### config.mk
export PLATFORM = ihp-sg13g2
export DESIGN_NAME = fifo_write_arbiter_flat
export DESIGN_NICKNAME = d
export VERILOG_FILES = /design/src/rtl/fifo_write_arbiter_if.sv /design/src/rtl/fifo_write_arbiter.sv /design/src/flat_wrapper.sv
export SDC_FILE = /design/constraint.sdc
export NUM_CORES = 1
export LEC_CHECK = 0
export BUFFER_PORTS_ARGS = -buffer_cell sg13g2_buf_2
export CAP_MARGIN = 20
export CORE_MARGIN = 22
export CORE_UTILIZATION = 43
export CTS_BUF_LIST = sg13g2_buf_16
export DETAILED_ROUTE_END_ITERATION = 8
export HOLD_SLACK_MARGIN = 0.12
export PLACE_DENSITY_LB_ADDON = 0.08
export SETUP_SLACK_MARGIN = 0.1
export SYNTH_ARGS = -nofsm -noshare
export SYNTH_HDL_FRONTEND = slang
export SYNTH_SLANG_ARGS = --single-unit
### constraint.sdc
create_clock -name wclk -period 3.55 [get_ports wclk]
set_clock_uncertainty 0.2 [all_clocks]
set_input_delay 0 -clock wclk [delete_from_list [all_inputs] [get_ports wclk]]
set_output_delay 0 -clock wclk [all_outputs]
set_load 0.05 [all_outputs]
### src/rtl/fifo_write_arbiter_if.sv
// Write-side bundle between the producers, the arbiter and the async FIFO.
// The arbiter connects through the slave modport. The master modport is the
// producer/FIFO view.
// The optional stall_cnt signal exists only when FIFO_ARB_STALL_CNT_EN is defined.
interface fifo_write_arbiter_if #(
    parameter int FIFO_WIDTH = 32,
    parameter int NUM_REQ    = 4
);
    logic [NUM_REQ-1:0]            req;
    logic [NUM_REQ*FIFO_WIDTH-1:0] req_data;
    logic                          full;
    logic                          w_en;
    logic [FIFO_WIDTH-1:0]         data_in;
    logic [NUM_REQ-1:0]            gnt;
    logic                          busy;
`ifdef FIFO_ARB_STALL_CNT_EN
    logic [15:0]                   stall_cnt;

    modport master (output req, req_data, full,
                    input  w_en, data_in, gnt, busy, stall_cnt);
    modport slave  (input  req, req_data, full,
                    output w_en, data_in, gnt, busy, stall_cnt);
`else
    modport master (output req, req_data, full,
                    input  w_en, data_in, gnt, busy);
    modport slave  (input  req, req_data, full,
                    output w_en, data_in, gnt, busy);
`endif
endinterface

### src/rtl/fifo_write_arbiter.sv
// Round-robin arbiter for the async FIFO write port (wclk domain only).
// Flow: IDLE -> ARB (register winner) -> GRANT (one write per cycle).
// While a write is in progress, the next winner is chosen one cycle ahead. This
// gives sustained one-write-per-cycle throughput.
// Optional: define FIFO_ARB_STALL_CNT_EN to add a saturating stall_cnt output.
// That counter counts GRANT cycles that are blocked by full.
module fifo_write_arbiter #(
    parameter  int FIFO_WIDTH = 32,
    parameter  int NUM_REQ    = 4,
    localparam int IDX_W      = $clog2(NUM_REQ)
) (
    input  logic                 wclk,
    input  logic                 wrst_n,
    fifo_write_arbiter_if.slave  bus
);

    typedef enum logic [1:0] {IDLE, ARB, GRANT} state_t;

    state_t                               state, state_nxt;
    logic [IDX_W-1:0]                     winner, winner_nxt;
    logic [IDX_W-1:0]                     last, last_nxt;
    logic [NUM_REQ-1:0][FIFO_WIDTH-1:0]   data_arr;
    logic [IDX_W:0]                       arb_pick, la_pick;
    logic                                 wr;

    // Pick the first set request after 'base', wrapping modulo NUM_REQ.
    // The result is {found, index}. When excl_base is set, base itself is
    // skipped: a requester that was just served goes behind all the others.
    function automatic logic [IDX_W:0] rr_pick(input logic [NUM_REQ-1:0] r,
                                               input logic [IDX_W-1:0]   base,
                                               input logic               excl_base);
        logic [NUM_REQ-1:0] rot;
        int                 s;
        // rot[k] holds request (base+1+k) mod NUM_REQ.
        rot = NUM_REQ'(({r, r} >> base) >> 1);
        if (excl_base) rot[NUM_REQ-1] = 1'b0;
        rr_pick = '0;
        for (int k = NUM_REQ-1; k >= 0; k--) begin
            if (rot[k]) begin
                s       = (int'(base) + 1 + k) % NUM_REQ;
                rr_pick = {1'b1, IDX_W'(s)};
            end
        end
    endfunction

    assign data_arr = bus.req_data;
    assign arb_pick = rr_pick(bus.req, last, 1'b0);
    assign la_pick  = rr_pick(bus.req, winner, 1'b1);

    // Write only while the winner still requests and the FIFO has room.
    assign wr          = (state == GRANT) && bus.req[winner] && !bus.full;
    assign bus.w_en    = wr;
    assign bus.gnt     = wr ? (NUM_REQ'(1) << winner) : '0;
    assign bus.data_in = (state == GRANT) ? data_arr[winner] : '0;
    assign bus.busy    = (state != IDLE);

    // State, winner and last-served registers.
    always_ff @(posedge wclk or negedge wrst_n) begin
        if (!wrst_n) begin
            state  <= IDLE;
            winner <= '0;
            last   <= IDX_W'(NUM_REQ-1);
        end else begin
            state  <= state_nxt;
            winner <= winner_nxt;
            last   <= last_nxt;
        end
    end

    // Next-state logic: arbitrate, stream grants with look-ahead, stall on full,
    // and abandon the grant if the winner withdraws.
    always_comb begin
        state_nxt  = state;
        winner_nxt = winner;
        last_nxt   = last;
        case (state)
            IDLE: if (|bus.req) state_nxt = ARB;
            ARB: begin
                if (arb_pick[IDX_W]) begin
                    winner_nxt = arb_pick[IDX_W-1:0];
                    state_nxt  = GRANT;
                end else begin
                    state_nxt  = IDLE;
                end
            end
            GRANT: begin
                if (!bus.req[winner]) begin
                    state_nxt = ARB;            // dropped before gnt; last untouched
                end else if (!bus.full) begin
                    last_nxt = winner;
                    if (la_pick[IDX_W]) winner_nxt = la_pick[IDX_W-1:0];
                    else                state_nxt  = IDLE;
                end
            end
            default: state_nxt = IDLE;
        endcase
    end

`ifdef FIFO_ARB_STALL_CNT_EN
    logic [15:0] stall_cnt_q;

    // Saturating count of cycles where the winner is ready but the FIFO is full.
    always_ff @(posedge wclk or negedge wrst_n) begin
        if (!wrst_n)
            stall_cnt_q <= '0;
        else if ((state == GRANT) && bus.full && bus.req[winner] && (stall_cnt_q != 16'hFFFF))
            stall_cnt_q <= stall_cnt_q + 16'd1;
    end

    assign bus.stall_cnt = stall_cnt_q;
`endif

endmodule

### src/flat_wrapper.sv
// flat-port wrapper written by rule: the top's interface ports become plain ports
module fifo_write_arbiter_flat 
#(
    parameter  int FIFO_WIDTH = 32,
    parameter  int NUM_REQ    = 4,
    localparam int IDX_W      = $clog2(NUM_REQ)
)
  (wclk, wrst_n, bus_req, bus_req_data, bus_full, bus_w_en, bus_data_in, bus_gnt, bus_busy);
  fifo_write_arbiter_if #(.FIFO_WIDTH(FIFO_WIDTH), .NUM_REQ(NUM_REQ)) bus_i ();
  input  logic wclk;
  input  logic wrst_n;
  input wire logic [$bits(bus_i.req)-1:0] bus_req;
  input wire logic [$bits(bus_i.req_data)-1:0] bus_req_data;
  input wire logic [$bits(bus_i.full)-1:0] bus_full;
  output wire logic [$bits(bus_i.w_en)-1:0] bus_w_en;
  output wire logic [$bits(bus_i.data_in)-1:0] bus_data_in;
  output wire logic [$bits(bus_i.gnt)-1:0] bus_gnt;
  output wire logic [$bits(bus_i.busy)-1:0] bus_busy;
  assign bus_i.req = bus_req;
  assign bus_i.req_data = bus_req_data;
  assign bus_i.full = bus_full;
  assign bus_w_en = bus_i.w_en;
  assign bus_data_in = bus_i.data_in;
  assign bus_gnt = bus_i.gnt;
  assign bus_busy = bus_i.busy;
  fifo_write_arbiter #(.FIFO_WIDTH(FIFO_WIDTH), .NUM_REQ(NUM_REQ)) u_core (.wclk(wclk), .wrst_n(wrst_n), .bus(bus_i));
endmodule
==> results.toml, run 1 <==
[synth]
yosys.area.top_type = "mux4_1"
syn_area_per_cell_um2 = 17.1
synth.area.top_cells = "mux4_1, and2_1, dfrbpq_1"
synthCells = 159
synth_top_area_share_pct = 46.2
synthTopCellsByCount = "and2_1, mux4_1, a21oi_1, nand2_1"
netlist_area_um2 = 2720
ys.flop_type = "dfrbpq_1"
ys_warn_count = 1
yosysSeqAreaShare_pct = 10.8
synth_seq_cells = 6
yosysMostFrequentCell = "and2_1"
syn_nets = 294
yosys.cell_types.count = 27

[setup_path]
crit_arrival_ns = 1.93
path_max_fanout = 8
worstRegToRegCells = 7
r2r-end = "u_core.state[1]"
reg2reg_slack_ns = 1.70
cp-end-kind = "output port"
startpoint_type = "flip-flop"
crit_required_ns = 3.35
r2r_start = "u_core.winner[0]"
worstSetupPathType = "reg2out"

[cells_and_area]
final_util_pct = 75.0
area_growth_syn_to_layout_pct = 65.1
post_route_cells_drive_above_1_share_pct = 50.9
final_nets = 483
instances_no_fill = 346
n_antenna_cell = 0

[clock_tree]
clk_latency_ns = 0.12
cts_setup_buffers = 0
post_cts_resized = 0
cts_made_buffers = 3
htreeDepth = 1
cts_hold_buf = 7
clk_path_buf_depth = 2
cts_tree = "done"
clk_pin_slew_worst_paths_ns = 0.02
cts_sinks = 6
clockRootBuffer = "buf_16"

[timing]
fin_setup_tns_ns = 0
finalCriticalPeriod_ns = 2.13
clock.fmax_ghz = 0.468
drv_fanout = 0
slew_violations = 0
finalHoldViolCount = 0
slew_headroom_pct = 83.6
rsz0062_at_grt = "no"
finalSetupViolCount = 0
fin_crit_sh_pct = 60.1
tightest_slew_ns = 0.410

[detailed_routing]
wl_per_cell_um = 34.3
drcViolationCount = 0
viasPerCell = 5.65
totalWireLength_mm = 11.9
vias = 1955
first_pass_iters = 4
detail-route-antenna-nets = 0
detail_route.iter0.violations = 93

[floorplanning]
dieArea_um2 = 15300
ios = 173
die_y_um = 124
num_rows = 20
nWellTaps = 0
die_w_um = 124
start_util_pct = 45.4
core_um2 = 5990

[global_routing]
grt_pass1_wl_mm = 17.0
grt_overflow = 0
antenna_found_initial = 0
track_usage_pct = 10.4
grt_max_degree = 9
grt_pass1_vias = 2141

[hold_path]
hold_class = "reg2reg"
hold_start = "u_core.last[1]"
holdPathStages = 2
hold_end = "u_core.last[1]"

[power]
p_leak_nw = 133
power_density_nw_per_um2 = 321
power_w = 0.00144
max-vdd-ir-drop_mv = 2.87

[placed_design]
dp_hpwl_mm = 10.3
placedCellCount = 336
io_buffers = 172
gp_congestion = 0.652

[outcome]
status = "complete, no violations"

[run]
drv_cap = 0
## layout make-up
class                      count  area (um2)
multi-input combinational    132        2200
clock buffer                   3         136
sequential                     6         294
fill                         276        1500
timing repair buffer         200        1830
inverter                       5        29.0
## logic make-up (layout without fill, tap and decap cells)
kind of cell           after synthesis  after routing  share of synthesized area, %
buffers and inverters               21            208                          8.14
AO/OA/AOI/OAI                       19             19                          7.20
AND/OR/NAND/NOR                     77             77                          25.6
flip-flops                           6              6                          10.8
multiplexers                        36             36                          48.2
## layer usage
metal	GRT usage (%)	routed length, um
Metal2	26.3	6210
Metal3	16.4	5420
Metal4	0	218
Metal5	0	0
## worst max-delay path, stage by stage, from the launching register on
cell	delay, ns
dfrbpq_1	0.29
buf_1	0.29
buf_1	0.29
buf_1	0.40
mux4_1	0.32
and2_1	0.08
buf_2	0.14
## where the power goes
part,switching (W),internal (W),total (W)
Clock,0.0000313,0.000123,0.000154
Sequential,0.0000302,0.000139,0.000169
Combinational,0.000537,0.000579,0.00112
## state kept, by name (all words and copies together), names as in the netlist
name and count:
u_core.state 2, u_core.last 2, u_core.winner 2
## through the flow
stage          hold slack, ns  cell area (um2)  worst slack [ns]
6_report                0.122             4490              1.42
2_1_floorplan          -0.103             2720              2.18
5_1_grt                 0.149             4490              1.35
3_3_place_gp           0.0470             4240              1.62
4_1_cts                 0.124             4490              1.42
3_5_place_dp           0.0479             4240              1.56
## cells in the final DEF (no fill, tap or decap), types with 5 or more instances in the layout
master and instances:
and2_1 35, a21oi_1 8, mux4_1 33, dfrbpq_1 6, nor2_1 7, dlygate4sd3_1 7, nand2_1 8, buf_2 172
buf_1 21, nand2b_1 5
## worst max-delay path by stage
stage	slack (ns)	from	to	cells after the start
2_1_floorplan	2.18	u_core.winner[0]	bus_gnt[0]	5
3_3_place_gp	1.62	u_core.winner[0]	bus_data_in[23]	6
3_5_place_dp	1.56	u_core.winner[0]	bus_data_in[20]	6
4_1_cts	1.42	u_core.winner[0]	bus_data_in[23]	6
5_1_grt	1.35	u_core.winner[0]	bus_data_in[23]	6
6_report	1.42	u_core.winner[0]	bus_data_in[23]	6
No activity file was read; power rests on OpenSTA's default activity.
==> inputs of run 2 (changes only) <==
Settings changed: ABC_AREA set to 1, CORE_UTILIZATION 43 to 34.
Clock period 3.55 ns to 1.85 ns, I/O delays scaled along.
==> run 2 against run 1 <==
  * Hold slack lost 0.0043 ns
  * First-iteration DRC count grew 49%
  * Count of clock-buffer cells in the layout is the same
  * Via count grew 28%
  * Die area grew 8.5%
  * Sequential share of layout area grew 0.32 points
  * Synthesized area shrank 10%
  * Global-route usage shrank 0.75 points
  * Register-to-register slack lost 1.3 ns
  * Total power grew 76%
  * Cell area shrank 4.6%
  * Critical endpoint is now bus_gnt[0]
  * Largest power group unchanged
==> results.toml, run 2 <==
[cells_and_area]
instances_no_fill = 434
layout_commonest_cell = "buf_2"
reg_top3 = "u_core.last: 2 flops, u_core.state: 2 flops, u_core.winner: 2 flops"
final_nets = 571
final_util_pct = 61.0
n_antenna_cell = 0
area_growth_syn_to_layout_pct = 75.7
final_cell_mix = "buf_2, a22oi_1, nand2_1, a21oi_1, buf_1"
post_route_cells_drive_above_1_share_pct = 42.9

[timing]
slew_violations = 0
finalCriticalPeriod_ns = 1.59
clock.fmax_ghz = 0.629
drv_fanout = 0
rsz0062_at_grt = "no"
fin_crit_sh_pct = 85.9
finalSetupViolCount = 0
tightest_slew_ns = 0.282
fin_setup_tns_ns = 0
finalHoldViolCount = 0
fin_hold_ws_ns = 0.118
slew_headroom_pct = 88.7

[clock_tree]
cts_sinks = 6
cts_setup_buffers = 0
clk_path_buf_depth = 2
cts_tree = "done"
htreeDepth = 1
clk_latency_ns = 0.12
cts_made_buffers = 3
clk_pin_slew_worst_paths_ns = 0.02
clockRootBuffer = "buf_16"
cts_hold_buf = 7
post_cts_resized = 0

[outcome]
status = "complete, no violations"

[detailed_routing]
detail_route.iter0.violations = 139
drcViolationCount = 0
totalWireLength_mm = 12.2
first_pass_iters = 4
wl_per_cell_um = 28.1
viasPerCell = 5.77
detail-route-antenna-nets = 0
vias = 2503

[placed_design]
gp_congestion = 0.592
io_buffers = 172
dp_hpwl_mm = 10.7
placedCellCount = 424

[synth]
yosys.cell_types.count = 24
ys_warn_count = 1
synthTopCellsByCount = "a22oi_1, nand2_1, a21oi_1, nor2_1, buf_1"
netlist_area_um2 = 2440
synth.area.top_cells = "a22oi_1, nand2_1, a21oi_1"
yosysMostFrequentCell = "a22oi_1"
yosys.area.top_type = "a22oi_1"
synth_top_area_share_pct = 28.5
syn_nets = 376
synthCells = 241
yosysSeqAreaShare_pct = 12.1
syn_area_per_cell_um2 = 10.1
ys.flop_type = "dfrbpq_1"
synth_seq_cells = 6

[setup_path]
r2r_start = "u_core.winner[0]"
crit_required_ns = 1.65
worstSetupPathType = "reg2out"
reg2reg_slack_ns = 0.39
cp-end-kind = "output port"
crit_arrival_ns = 1.39
startpoint_type = "flip-flop"
worstRegToRegCells = 12
path_max_fanout = 7
r2r-end = "u_core.winner[0]"

[hold_path]
hold_end = "bus_data_in[21]"
holdPathStages = 4
hold_class = "in2out"
hold_start = "bus_req_data[117]"

[global_routing]
track_usage_pct = 9.63
grt_overflow = 0
grt_pass1_vias = 2371
grt_pass1_wl_mm = 17.1
antenna_found_initial = 0
grt_max_degree = 9

[floorplanning]
dieArea_um2 = 16600
die_w_um = 129
core_um2 = 7030
num_rows = 22
nWellTaps = 0
ios = 173
start_util_pct = 34.7
die_y_um = 129

[run]
drv_cap = 0

[power]
power_density_nw_per_um2 = 591
max-vdd-ir-drop_mv = 7.15
p_leak_nw = 194
[run 2: cell count changes in the layout (fill, tap and decap cells not counted), sizes merged, moves of 5 or more]
cell | previous run | this run
nand3 | 4 | 9
nor2 | 7 | 24
a22oi | 3 | 64
mux4 | 33 | 0
buf | 196 | 203
and2 | 35 | 1
a21oi | 8 | 36
inv | 5 | 13
nand2 | 8 | 51
[run 2: critical path, stage by stage, from the launching register on]
cell and delay [ns]:
dfrbpq_1 0.21, buf_2 0.13, inv_8 0.04, nand2_2 0.05, nand3_1 0.06, nand4_1 0.24, nor2_2 0.20, nand2_2 0.11
nor2_1 0.07, buf_2 0.15
[run 2: stage by stage]
| step | instance area, um2 | power, W | worst slack [ns] |
|---|---|---|---|
| 3_3_place_gp | 4030 | 0.00217 | 0.429 |
| 2_1_floorplan | 2440 | 0.00166 | 0.301 |
| 4_1_cts | 4280 | 0.00252 | 0.254 |
| 3_5_place_dp | 4030 | 0.00219 | 0.387 |
| 6_report | 4280 | 0.00253 | 0.261 |
| 5_1_grt | 4280 | 0.00272 | 0.146 |
[run 2: kinds of logic after synthesis]
kind of cell / count (synthesis) / synth area share [%]
AO/OA/AOI/OAI: 107 / 44.5
AND/OR/NAND/NOR: 97 / 32.0
buffers and inverters: 30 / 10.8
flip-flops: 6 / 12.1
XOR/XNOR: 1 / 0.596
[run 2: layer usage]
layer	global-route usage, %	share of wire, %	wire length [um]
Metal3	14.5	44	5390
Metal4	0.205	2.5	303
Metal5	0	0	0
Metal2	25.2	53	6480
[run 2: final cells by class]
cell class,count,area (um2)
fill,440,2740
timing repair buffer,207,1890
multi-input combinational,205,1880
sequential,6,294
clock buffer,3,136
inverter,13,85.3
[run 2: power breakdown]
part	switching [W]	internal, W	total [W]
logic	0.00126	0.000656	0.00192
clock network	0.0000504	0.000235	0.000286
registers	0.0000578	0.000269	0.000327
[run 2: worst max-delay path by stage]
stage,startpoint,to,depth (start not counted)
floorplan,u_core.winner[0],bus_gnt[0],7
global placement,u_core.winner[0],bus_gnt[0],9
detailed placement,u_core.winner[0],bus_data_in[30],8
CTS,u_core.winner[0],bus_data_in[30],8
global route,u_core.winner[0],bus_gnt[0],9
finish,u_core.winner[0],bus_gnt[0],9
==> inputs of run 3 (changes only) <==
Settings changed: CELL_PAD_IN_SITES_DETAIL_PLACEMENT set to 1, CELL_PAD_IN_SITES_GLOBAL_PLACEMENT set to 1, CORE_UTILIZATION 34 to 21.
==> run 3 against run 2 <==
  * Clock power barely moved
  * Non-clock buffer count rose by 3
  * Critical endpoint is now bus_data_in[20]
  * First-iteration DRC count fell by 35%
  * Total power rose by 1.7%
  * Routed wire length rose by 12%
  * Maximum frequency rose by 0.80%
  * Sequential power barely moved
  * Count of clock-buffer cells in the layout did not move
  * Die area rose by 39%
  * Critical path depth fell by 1
  * Combinational power rose by 2%
==> results.toml, run 3 (synthesized netlist as in run 2, its figures left out) <==
[timing]
finalHoldViolCount = 0
slew_headroom_pct = 92.2
clock.fmax_ghz = 0.634
finalCriticalPeriod_ns = 1.58
fin_setup_tns_ns = 0
finalSetupViolCount = 0
slew_violations = 0
fin_crit_sh_pct = 85.2
tightest_slew_ns = 0.196
setup_ws_ns = 0.274
drv_fanout = 0
rsz0062_at_grt = "no"

[setup_path]
crit_required_ns = 1.65
r2r_start = "u_core.last[0]"
reg2reg_slack_ns = 0.29
startpoint_type = "flip-flop"
path_max_fanout = 8
endpoint = "bus_data_in[20]"
critPathLaunch = "u_core.winner[1]"
worstRegToRegCells = 11
r2r-end = "u_core.winner[1]"
worstSetupPathType = "reg2out"
cp-end-kind = "output port"
crit_arrival_ns = 1.38

[hold_path]
hold_class = "in2out"

[floorplanning]
die_w_um = 152
nWellTaps = 0
ios = 173
start_util_pct = 21.4
die_y_um = 152
core_um2 = 11400
dieArea_um2 = 23000
num_rows = 28

[global_routing]
grt_max_degree = 9
antenna_found_initial = 0
grt_overflow = 0
grt_pass1_wl_mm = 19.6
grt_pass1_vias = 2596
track_usage_pct = 7.55

[clock_tree]
cts_tree = "done"
htreeDepth = 1
cts_made_buffers = 3
clk_path_buf_depth = 2
clk_pin_slew_worst_paths_ns = 0.02
clockRootBuffer = "buf_16"
clk_latency_ns = 0.12
cts_sinks = 6

[power]
switchingPower_w = 0.00142
pwr-share-comb_pct = 76.4
max-vdd-ir-drop_mv = 4.25
power_w = 0.00257
clkPwrFrac_pct = 11.0
power_density_nw_per_um2 = 599
internal-power_w = 0.00116
pwr-share-seq_pct = 12.6
p_sw_share_pct = 55.1
p_leak_nw = 423

[detailed_routing]
detail-route-antenna-nets = 0
viasPerCell = 5.66
totalWireLength_mm = 13.7
drcViolationCount = 0
vias = 2473
detail_route.iter0.violations = 91
wl_per_cell_um = 31.3
first_pass_iters = 4

[cells_and_area]
n_antenna_cell = 0
final_cell_area_um2 = 4290
instances_no_fill = 437
final_nets = 574
reg_top3 = "u_core.last: 2 flops, u_core.state: 2 flops, u_core.winner: 2 flops"
post_route_cells_drive_above_1_share_pct = 43.0
final_cell_mix = "buf_2, a22oi_1, nand2_1, a21oi_1, buf_1"
layout_commonest_cell = "buf_2"
area_growth_syn_to_layout_pct = 76.2

[placed_design]
gp_congestion = 0.640
dp_slack_ns = 0.288
io_buffers = 172
placedCellCount = 427
dp_hpwl_mm = 12.2
postPlaceCellArea_um2 = 4050

[outcome]
status = "complete, no violations"

[run]
drv_cap = 0
==> run 3: worst min-delay path by stage <==
stage,start,endpoint,depth (start not counted)
after floorplan,bus_full,bus_w_en,1
after detailed placement,wrst_n,u_core.state[0],1
after global placement,wrst_n,u_core.state[0],1
after global routing,bus_req_data[114],bus_data_in[18],4
final,bus_req_data[117],bus_data_in[21],4
after CTS,bus_req_data[117],bus_data_in[21],4
==> run 3: through the flow <==
step | utilization, % | hold slack [ns]
final | 37.7 | 0.118
after global routing | 37.7 | 0.141
after CTS | 37.6 | 0.123
after detailed placement | 35.6 | 0.0339
after global placement | 35.6 | 0.0392
after floorplan | - | -0.112
==> run 3: cell type report <==
class	count	area (um2)
clock buffers	3	136
fillers	947	7090
multi-input cells	205	1880
inverters	13	85.3
flip-flops and latches	6	294
repair buffers	210	1900
==> run 3: critical path, cell delays in order (launching register included) <==
cell and delay [ns]:
dfrbpq_1 0.25, buf_1 0.15, inv_2 0.09, nor2_1 0.06, buf_1 0.15, buf_1 0.20
a22oi_1 0.09, a21oi_1 0.09, buf_2 0.17
==> run 3: power groups by stage <==
stage	clock [W]	combinational, W	sequential, W
floorplan	0	0.00135	0.000304
global placement	0	0.00191	0.000321
detailed placement	0	0.00193	0.000324
CTS	0.000287	0.00197	0.000323
global route	0.000291	0.00215	0.000334
finish	0.000283	0.00196	0.000324
==> run 3: timing repair <==
action / 4_1_cts / 5_1_grt
gates resized for setup: 0 / 3
hold buffers: 6 / 0
setup buffers: 0 / 1
endpoints found under the setup margin: 0 / 14
hold endpoints to repair: 14 / 0
==> run 3: routing by layer <==
metal | routed length, um | share of wire (%) | vias to the layer above | global-route usage (%)
Metal1 | - | - | 1281 | -
Metal2 | 7680 | 56 | 1170 | 19.7
Metal3 | 5950 | 43 | 22 | 11.6
Metal4 | 62 | 0.45 | 0 | 0
Metal5 | 0 | 0 | - | 0
